<file path="config.mk">
export PLATFORM = ihp-sg13g2
export DESIGN_NAME = fetch_ctrl
export DESIGN_NICKNAME = d
export VERILOG_FILES = /design/src/rtl/fetch_ctrl.sv
export SDC_FILE = /design/constraint.sdc
export NUM_CORES = 1
export LEC_CHECK = 0
export ABC_AREA = 1
export BUFFER_PORTS_ARGS = -buffer_cell sg13g2_buf_2
export CAP_MARGIN = 40
export CORE_MARGIN = 24
export CORE_UTILIZATION = 35
export CTS_CLUSTER_DIAMETER = 100
export DETAILED_ROUTE_END_ITERATION = 8
export GPL_ROUTABILITY_DRIVEN = 0
export PLACE_DENSITY = 0.56
export RECOVER_POWER = 25
export SYNTH_ARGS = -nofsm -noshare
export SYNTH_HDL_FRONTEND = slang
export SYNTH_SLANG_ARGS = --single-unit
</file>
<file path="constraint.sdc">
create_clock -name clk -period 1.7 [get_ports clk]
set_clock_uncertainty 0.2 [all_clocks]
set_input_delay 0.34 -clock clk [delete_from_list [all_inputs] [get_ports clk]]
set_output_delay 0.34 -clock clk [all_outputs]
set_load 0.01 [all_outputs]
</file>
<file path="src/rtl/fetch_ctrl.sv">
// Fetch-stage sequencer: PC enable/select, imem req/ack handshake, stall and redirect handling.
// Optional performance counters are compiled in with `define FETCH_CTRL_PERF_EN.
module fetch_ctrl #(
  parameter int unsigned N     = 64,
  parameter int unsigned CNT_W = 32
) (
  input  logic         clk,
  input  logic         reset,
  input  logic         branch_taken_M,
  input  logic [N-1:0] branch_target_M,
  input  logic         stall_D,
  input  logic         imem_ack,
  output logic         imem_req,
  output logic         pc_enable,
  output logic         pc_src,
  output logic [N-1:0] pc_branch,
  output logic         instr_valid_D,
  output logic         flush_D
`ifdef FETCH_CTRL_PERF_EN
  ,
  output logic [CNT_W-1:0] perf_fetch_cnt,
  output logic [CNT_W-1:0] perf_stall_cnt,
  output logic [CNT_W-1:0] perf_redirect_cnt
`endif
);

  typedef enum logic [1:0] {StBoot, StFetch, StDrain} state_e;

  state_e         state_q, state_d;
  logic [N-1:0]   redirect_q, redirect_d;

  always_ff @(posedge clk or negedge reset) begin
    if (!reset) begin
      state_q    <= StBoot;
      redirect_q <= '0;
    end else begin
      state_q    <= state_d;
      redirect_q <= redirect_d;
    end
  end

  always_comb begin
    state_d       = state_q;
    redirect_d    = redirect_q;
    imem_req      = 1'b0;
    pc_enable     = 1'b0;
    pc_src        = 1'b0;
    pc_branch     = redirect_q;
    instr_valid_D = 1'b0;
    flush_D       = 1'b0;
    unique case (state_q)
      StBoot: state_d = StFetch;
      StFetch: begin
        imem_req = 1'b1;
        if (branch_taken_M) begin
          flush_D = 1'b1;
          if (imem_ack) begin
            pc_enable = 1'b1;
            pc_src    = 1'b1;
            pc_branch = branch_target_M;
          end else begin
            // Access still outstanding: park the target until the ack arrives.
            redirect_d = branch_target_M;
            state_d    = StDrain;
          end
        end else if (imem_ack && !stall_D) begin
          pc_enable     = 1'b1;
          instr_valid_D = 1'b1;
        end
      end
      StDrain: begin
        imem_req = 1'b1;
        if (branch_taken_M) begin
          flush_D    = 1'b1;
          redirect_d = branch_target_M;
        end
        // The draining fetch result is discarded; only the redirect is applied.
        if (imem_ack) begin
          pc_enable = 1'b1;
          pc_src    = 1'b1;
          pc_branch = branch_taken_M ? branch_target_M : redirect_q;
          state_d   = StFetch;
        end
      end
      default: state_d = StBoot;
    endcase
  end

`ifdef FETCH_CTRL_PERF_EN
  logic [CNT_W-1:0] fetch_cnt_q, stall_cnt_q, redirect_cnt_q;

  always_ff @(posedge clk or negedge reset) begin
    if (!reset) begin
      fetch_cnt_q    <= '0;
      stall_cnt_q    <= '0;
      redirect_cnt_q <= '0;
    end else begin
      if (instr_valid_D)         fetch_cnt_q    <= fetch_cnt_q + CNT_W'(1);
      if (imem_req && !pc_enable) stall_cnt_q   <= stall_cnt_q + CNT_W'(1);
      if (pc_enable && pc_src)   redirect_cnt_q <= redirect_cnt_q + CNT_W'(1);
    end
  end

  assign perf_fetch_cnt    = fetch_cnt_q;
  assign perf_stall_cnt    = stall_cnt_q;
  assign perf_redirect_cnt = redirect_cnt_q;
`else
  logic [31:0] unused_cnt_w;
  assign unused_cnt_w = CNT_W;
`endif

endmodule

</file>
==> results of run 1 <==
metrics by stage:
step | instance area [µm²] | cells | worst slack, ns
after floorplan | 10300 | 917 | 0.316
after global placement | 11800 | 1116 | 0.0660
after detailed placement | 11800 | 1116 | 0.0417
after CTS | 13100 | 1159 | -0.0436
after global routing | 13300 | 1162 | -0.106
final | 13300 | 1162 | -0.00365
worst max path at each step:
| stage | startpoint | end | cells after the start | slack, ns |
|---|---|---|---|---|
| CTS | state_q[1] | pc_branch[62] | 10 | -0.04 |
| global route | state_q[1] | pc_branch[42] | 10 | -0.11 |
| floorplan | branch_taken_M | pc_branch[10] | 8 | 0.32 |
| detailed placement | imem_ack | pc_branch[18] | 7 | 0.04 |
| finish | state_q[0] | pc_branch[62] | 10 | -0.004 |
| global placement | imem_ack | pc_branch[19] | 7 | 0.07 |
state kept, by name (all words and copies together) (netlist names):
name	cells
redirect_q	64
state_q	2
cells by family (layout without fill, tap and decap cells):
family / count (synthesis) / after routing / synth area share, %
and+or+nand+nor: 654 / 654 / 47.6
buffers and inverters: 129 / 374 / 12.9
AOI/OAI and AO/OA: 68 / 68 / 8.10
DFF: 66 / 66 / 31.4
report_power, final:
| group | total (mW) | switching [mW] | internal [mW] |
|---|---|---|---|
| sequential | 3.54 | 0.371 | 3.16 |
| combinational | 4.35 | 2.28 | 2.06 |
| clock | 2.00 | 0.574 | 1.43 |
| total | 9.89 | 3.23 | 6.66 |
layer usage:
layer,wire length (µm),up-vias
Metal1,-,3254
Metal3,11300,18
Metal5,0,-
Metal4,170,0
Metal2,12200,2462
Yosys cell counts:
cell type,count
nand2_1,581
inv_1,68
dfrbpq_1,66
nor2_2,41
a21oi_2,40
nor2_1,28
a21oi_1,25
buf_8,21
buf_4,15
buf_2,12
buf_1,9
o21ai_1,3
inv_2,2
nand2_2,2
nor3_1,2
buf_16,1
inv_4,1
critical path: stages (launching register included):
cell and delay, ns:
dfrbpq_2 0.19, inv_4 0.03, nand2_2 0.06, nand2_2 0.05, nand2_2 0.07, buf_8 0.12
buf_16 0.09, buf_2 0.09, nor2_2 0.05, a21oi_2 0.03, buf_2 0.08
layout make-up:
| type | count | share of cell area (%) |
|---|---|---|
| Multi-Input combinational cell | 722 | 43.9 |
| Sequential cell | 66 | 24.3 |
| Clock inverter | 14 | 0.573 |
| Clock buffer | 17 | 5.63 |
| Timing Repair Buffer | 272 | 22.6 |
| Inverter | 71 | 3.05 |
repair_timing:
action	4_1_cts	5_1_grt
pin swaps	4	6
setup buffers	12	6
resized for setup	49	34
endpoints found under the setup margin	65	77
endpoints found under the hold margin	0	0
==> out/qor.txt, run 1 <==
Metal3 usage: 11.6%
hold_ws: 0.101 ns
final WL: 23700 µm
PortBufs: 137
Power, Total: 9.89 mW
worst r2r src: state_q[0]
hold path start: branch_target_M[5]
vias in the first global route: 6059
TritonCTS Buffers: 17
Synth top area share: 40.9%
final setup margin: -0.00365 ns
Iter 0 DRT Violations: 219
number of fillers in the final layout: 1850
largest net degree at the start of global routing: 17
Mapped Area: 0.0103 mm²
initial antenna violation count: 0
max cap viols: 0
RSZ-0062 raised after global routing: true
Reg2Reg Depth: 11
share of cells above drive strength 1: 27.3%
DR vias: 5734
Lkg Pwr: 1020 nW
Die ar.: 0.0482 mm²
top-level I/O count: 138
Well Taps: 0
register area: 0.00324 mm²
slew margin rel.: 91.4%
Setup crit start kind: flop
Slew Viols, Final: 0
Multi-input gate area: 0.00584 mm²
most frequent cells in the layout: nand2_1 (579), buf_2 (148), buf_1 (85)
drt wl/cell: 20.4 µm
FP Rows: 44
Final Hold Vio Count: 0
Initial Util: 36.1%
chip width: 220 µm
core footprint: 0.0285 mm²
final-report setup violation count: 7
synthesis-stage register bit count: 66
DRC: 0
largest area contributor in the netlist: nand2_1
failing checks: max-fanout violations, negative setup slack
Crit Path Class: flop to primary output
status: finished, violations left
Max Clock Freq: 587 MHz
Syn Nets: 986
DR pass1 iterations: 4
clock-pin slew on the worst setup and hold paths: 0.03 ns
grt Metal4 use: 0%
FF-to-FF End: redirect_q[31]
post-layout net count: 1219
CTS H-tree depth: 4
gr usage total: 6.53%
Final Critical Period: 1.70 ns
busiest grt layer: Metal2
fin util: 46.7%
Worst VDD drop: 19.1 mV
commonest non-fill, non-tap cell in the layout: nand2_1
post-detailed-route count of antenna-violating nets: 0
post-synthesis sequential area ratio: 31.4%
worst reg2reg setup slack: 0.17 ns
CTS Hold Bufs: 0
synth top area cells: nand2_1 (41%), dfrbpq_1 (31%), a21oi_2 (5.6%)
CTS tree: done
first-pass GRT wire length: 37200 µm
Arr. time, crit path: 1.16 ns
Metal2 Usage GRT: 14.8%
number of distinct library cells after synthesis: 17
Yosys Warn Count: 1
max-fanout violation count: 1
final period utilization: 100%
# diodes: 0
Layout area overhead: 29.2%
Setup TNS: -0.0126 ns
Hold Crit Endpoint: redirect_q[5]
worst slew pin tran: 0.216 ns
critical path data required time: 1.16 ns
Vias/cell: 4.93
syn_area_per_cell: 11.2 µm²
clock latency at the later pin of the worst-skew pair: 0.29 ns
Die Y: 220 µm
PD cells: 743 mW/mm²
hold crit path type: input port to flop
critical path fanouts, max: 7
Mapped Cells: 917
endpoint class of the critical path: primary output
global route total overflow: 0
Max clock buf depth: 2
Num Clock Sinks: 66
hpwl dp: 19500 µm
Root Buffer: buf_8
Hold Crit Depth: 5
No activity file was read; power rests on OpenSTA's default activity.
==> run 2: changes to the inputs <==
--- a/config.mk
+++ b/config.mk
@@ -8,6 +8,7 @@
 export ABC_AREA = 1
 export BUFFER_PORTS_ARGS = -buffer_cell sg13g2_buf_2
 export CAP_MARGIN = 40
+export CORE_ASPECT_RATIO = 0.6
 export CORE_MARGIN = 24
 export CORE_UTILIZATION = 35
 export CTS_CLUSTER_DIAMETER = 100
==> run 2 against run 1 <==
The flow still finishes with violations (max-fanout violations, negative setup slack). Clock power about the same. Cell area up 2.4%. Sequential share of layout area down 0.58 points. Sequential power about the same. Global-route usage grew 0.21 points. Setup slack worse by 0.027 ns. First-iteration DRC count decreased by 5.9%. Clock-buffer cell count unchanged. Combinational power is 5.1% higher. Critical endpoint is now pc_branch[37]. Largest power group unchanged. Highest routed layer unchanged.
==> out/qor.txt, run 2 (same netlist as run 1, synthesis figures left out) <==
Power, Total: 10.1 mW (+2.5%)
worst slew pin tran: 0.238 ns (+0.0225 ns)
Vias/cell: 5.01 (+1.6%)
PortBufs: 137 (unchanged)
number of fillers in the final layout: 1800 (-2.7%)
drt wl/cell: 21.1 µm (+3.6%)
CTS H-tree depth: 4 (unchanged)
Initial Util: 36.2% (+0.078 points)
hold crit path type: input port to flop
status: finished, violations left
Lkg Pwr: 1010 nW (-1.2%)
Num Clock Sinks: 66 (unchanged)
post-layout net count: 1230 (+0.90%)
DR pass1 iterations: 4 (unchanged)
critical path fanouts, max: 8 (+1)
top-level I/O count: 138 (unchanged)
Setup crit start kind: flop
core footprint: 0.0284 mm² (-0.22%)
Slew Viols, Final: 0 (unchanged)
clock latency at the later pin of the worst-skew pair: 0.29 ns (about the same)
critical path data required time: 1.16 ns (about the same)
RSZ-0062 raised after global routing: true
FP Rows: 34 (-23%)
post-detailed-route count of antenna-violating nets: 0 (unchanged)
register area: 0.00324 mm² (unchanged)
most frequent cells in the layout: nand2_1 (579), buf_2 (161), inv_1 (81)
Crit Path Class: flop to primary output
slew margin rel.: 90.5% (-0.90 points)
Well Taps: 0 (unchanged)
Final Hold Vio Count: 0 (unchanged)
Worst VDD drop: 34.2 mV (+79%)
PD cells: 743 mW/mm² (about the same)
Top reg by flops: redirect_q
final-report setup violation count: 53 (+46)
commonest non-fill, non-tap cell in the layout: nand2_1
fin util: 47.9% (+1.2 points)
Arr. time, crit path: 1.19 ns (+0.03 ns)
chip width: 269 µm (+23%)
endpoint class of the critical path: primary output
TritonCTS Buffers: 17 (unchanged)
global route total overflow: 0 (unchanged)
DRC: 0 (unchanged)
Die Y: 181 µm (-18%)
worst r2r src: state_q[0]
clock-pin slew on the worst setup and hold paths: 0.03 ns (about the same)
# diodes: 0 (unchanged)
hpwl dp: 19900 µm (+2.4%)
max reg flops: 64 (unchanged)
Max clock buf depth: 2 (unchanged)
crit path from: state_q[1]
gr usage total: 6.74% (+0.21 points)
DR vias: 5878 (+2.5%)
vias in the first global route: 6362 (+5.0%)
Die ar.: 0.0487 mm² (+1.1%)
failing checks: max-fanout violations, negative setup slack
CTS Hold Bufs: 0 (unchanged)
Multi-input gate area: 0.00591 mm² (+1.2%)
Layout area overhead: 32.4%
max cap viols: 0 (unchanged)
first-pass GRT wire length: 39000 µm (+4.9%)
hold path start: imem_ack
Iter 0 DRT Violations: 206 (-5.9%)
largest net degree at the start of global routing: 17 (unchanged)
max-fanout violation count: 1 (unchanged)
Root Buffer: buf_8
Final Critical Period: 1.73 ns (+0.0272 ns)
final setup margin: -0.0308 ns (-0.0272 ns)
final WL: 24700 µm (+4.6%)
final period utilization: 102% (+1.6 points)
Max Clock Freq: 578 MHz (-1.6%)
biggest regs: redirect_q (64), state_q (2)
share of cells above drive strength 1: 30.2% (+2.9 points)
initial antenna violation count: 0 (unchanged)
CTS tree: done
-- run 2: cell types whose count changed in the layout (fill, tap and decap cells not counted), sizes merged --
cell  change
buf      +11
-- run 2: power breakdown --
part | internal [mW] | switching, mW | total, mW
Sequential | 3.16 | 0.374 | 3.54
Clock | 1.43 | 0.594 | 2.03
Combinational | 2.19 | 2.37 | 4.57
-- run 2: metrics by stage --
step           instances  setup slack [ns]  hold WS [ns]  setup TNS (ns)  instance area (µm²)
2_1_floorplan        917             0.316        0.0808               0                10300
3_3_place_gp        1110            0.0744        0.0955               0                11800
3_5_place_dp        1110            0.0632        0.0993               0                11800
4_1_cts             1172           -0.0289       0.00126          -0.430                13400
5_1_grt             1173            -0.116       0.00772           -5.76                13600
6_report            1173           -0.0308        0.0159          -0.758                13600
-- run 2: worst paths after layout --
| path | cells past startpoint | endpoint | slack [ns] |
|---|---|---|---|
| max in group asynchronous | 3 | redirect_q[42] | 0.62 |
| min reg2reg | 2 | redirect_q[17] | 0.11 |
| min | 2 | state_q[1] | 0.02 |
| min in group asynchronous | 1 | redirect_q[8] | 0.16 |
| max reg2reg | 13 | redirect_q[25] | 0.16 |
| max | 10 | pc_branch[37] | -0.03 |
-- run 2: cell type report --
class                      instances  share of cell area [%]
inverter                          71                    2.94
sequential                        66                    23.7
timing repair buffer             283                    23.9
clock inverter                    14                   0.559
clock buffer                      17                    5.50
multi-input combinational        722                    43.3
-- run 2: critical path, stage by stage, from the launching register on --
cell and delay (ns):
dfrbpq_2 0.20, inv_2 0.04, nand2_2 0.06, nand2_2 0.05, nand2_2 0.08, buf_8 0.12
buf_16 0.09, buf_8 0.08, nor2_2 0.05, a21oi_2 0.03, buf_2 0.09
-- run 2: repair_timing --
action / in CTS / in global routing
endpoints found under the setup margin: 66 / 103
pin swaps: 5 / 5
setup buffers: 31 / 9
resized for setup: 65 / 38
endpoints found under the hold margin: 0 / 0
-- run 2: per-layer routing --
layer	global-route usage (%)	wire length, µm
Metal5	0	0
Metal4	0.0877	326
Metal3	12.1	11800
Metal2	15.0	12600
==> run 3: changes to the inputs <==
--- a/config.mk
+++ b/config.mk
@@ -13,9 +13,9 @@
 export CORE_UTILIZATION = 35
 export CTS_CLUSTER_DIAMETER = 100
 export DETAILED_ROUTE_END_ITERATION = 8
-export GPL_ROUTABILITY_DRIVEN = 0
 export PLACE_DENSITY = 0.56
 export RECOVER_POWER = 25
+export SKIP_CTS_REPAIR_TIMING = 1
 export SYNTH_ARGS = -nofsm -noshare
 export SYNTH_HDL_FRONTEND = slang
 export SYNTH_SLANG_ARGS = --single-unit
==> run 3 against run 2 <==
The flow still finishes with violations (max-fanout violations, negative setup slack). Hold slack worse by 0.00074 ns. Sequential share of layout area is 0.74 points higher. Sequential cell count stayed put. Global-route usage is 0.19 points lower. Non-clock buffer count is 17 lower. Cell area is 3.0% lower. Critical path depth stayed put. Largest cell class unchanged. Highest routed layer unchanged.
==> out/qor.txt, run 3 (same netlist as run 1, synthesis figures left out) <==
# diodes: 0 (unchanged)
clock-pin slew on the worst setup and hold paths: 0.03 ns (about the same)
grt Metal4 use: 0% (-0.088 points)
Design Area, Final: 0.0132 mm² (-3.0%)
Die ar.: 0.0487 mm² (unchanged)
hold crit path type: input port to flop
DR vias: 5735 (-2.4%)
Final Hold Vio Count: 0 (unchanged)
status: finished, violations left
biggest regs: redirect_q (64), state_q (2)
post-detailed-route count of antenna-violating nets: 0 (unchanged)
Layout area overhead: 28.4%
final period utilization: 102% (about the same)
Metal3 usage: 12.0% (-0.11 points)
Max clock buf depth: 2 (unchanged)
gr usage total: 6.54% (-0.19 points)
max-fanout violation count: 1 (unchanged)
first-pass GRT wire length: 37800 µm (-3.0%)
GP Congestion: 0.517
hpwl dp: 19900 µm (unchanged)
Well Taps: 0 (unchanged)
slew margin rel.: 90.4% (about the same)
Setup crit start kind: flop
Crit Path Class: flop to primary output
drt wl/cell: 21.1 µm (-0.19%)
TritonCTS Buffers: 17 (unchanged)
Die Y: 181 µm (unchanged)
vias in the first global route: 6190 (-2.7%)
core footprint: 0.0284 mm² (unchanged)
post-layout net count: 1213 (-1.4%)
DRC: 0 (unchanged)
Arr. time, crit path: 1.19 ns (about the same)
busiest grt layer: Metal2
Root Buffer: buf_8
RSZ-0062 raised after global routing: true
DR pass1 iterations: 4 (unchanged)
FP Rows: 34 (unchanged)
CTS H-tree depth: 4 (unchanged)
Vias/cell: 4.96 (-1.0%)
pre-CTS WS: 0.0632 ns (unchanged)
max cap viols: 0 (unchanged)
Metal2 Usage GRT: 14.4% (-0.65 points)
Final Critical Period: 1.73 ns (-0.00110 ns)
max reg flops: 64 (unchanged)
critical path data required time: 1.16 ns (about the same)
endpoint class of the critical path: primary output
final-report setup violation count: 43 (-19%)
dpl cell area: 0.0118 mm² (unchanged)
hold_ws: 0.0152 ns (-0.000740 ns)
largest net degree at the start of global routing: 17 (unchanged)
commonest non-fill, non-tap cell in the layout: nand2_1
fin util: 46.5% (-1.4 points)
PortBufs: 137 (unchanged)
CTS tree: done
critical path fanouts, max: 8 (unchanged)
share of cells above drive strength 1: 29.1% (-1.1 points)
Max Clock Freq: 578 MHz (about the same)
chip width: 269 µm (unchanged)
failing checks: max-fanout violations, negative setup slack
Power, Total: 9.84 mW (-2.8%)
Slew Viols, Final: 0 (unchanged)
initial antenna violation count: 0 (unchanged)
most frequent cells in the layout: nand2_1 (579), buf_2 (160), inv_1 (80)
global route total overflow: 0 (unchanged)
final setup margin: -0.0297 ns (+0.00110 ns)
Top reg by flops: redirect_q
Initial Util: 36.2% (unchanged)
worst slew pin tran: 0.240 ns (+0.00189 ns)
PD cells: 744 mW/mm² (+0.18%)
clock latency at the later pin of the worst-skew pair: 0.29 ns (about the same)
final WL: 24300 µm (-1.6%)
top-level I/O count: 138 (unchanged)
Lkg Pwr: 1030 nW (+1.4%)
Iter 0 DRT Violations: 224 (+8.7%)
Num Clock Sinks: 66 (unchanged)
Worst VDD drop: 30.0 mV (-12%)
-- run 3: worst paths after layout --
path                                     start              to  slack (ns)  depth (start not counted)
worst max-delay path                state_q[1]   pc_branch[57]       -0.03                         10
worst min-delay path                  imem_ack      state_q[1]        0.02                          2
worst max register to register      state_q[0]  redirect_q[15]        0.12                         11
worst min register to register  redirect_q[17]  redirect_q[17]        0.11                          2
max in group asynchronous                reset  redirect_q[42]        0.62                          3
min in group asynchronous                reset   redirect_q[8]        0.15                          1
-- run 3: layer usage --
metal | vias up | wire length, µm
Metal4 | 0 | 220
Metal2 | 2445 | 12400
Metal5 | - | 0
Metal1 | 3246 | -
Metal3 | 44 | 11700
-- run 3: layout make-up --
cell class	instances	area (µm²)
inverters	71	403
fillers	1839	15200
repair buffers	266	2880
clock inverters	14	76.2
clock buffers	17	749
flip-flops and latches	66	3240
multi-input cells	722	5880
-- run 3: worst max-delay path: stages, from the launching register on --
cell,delay [ns]
dfrbpq_2,0.19
inv_2,0.04
nand2_2,0.06
nand2_2,0.06
nand2_2,0.08
buf_8,0.11
buf_8,0.09
buf_4,0.09
nor2_2,0.06
a21oi_2,0.03
buf_2,0.09
-- run 3: power breakdown --
part	total, mW	internal (mW)	switching [mW]
logic	4.29	1.98	2.31
registers	3.54	3.16	0.374
clock network	2.02	1.43	0.589
total	9.84	6.57	3.27
-- run 3: metrics by stage --
| stage | setup TNS, ns | std cells |
|---|---|---|
| after floorplan | 0 | 917 |
| after global placement | 0 | 1110 |
| after detailed placement | 0 | 1110 |
| after CTS | -10.84 | 1141 |
| after global routing | -5.93 | 1156 |
| final | -0.657 | 1156 |
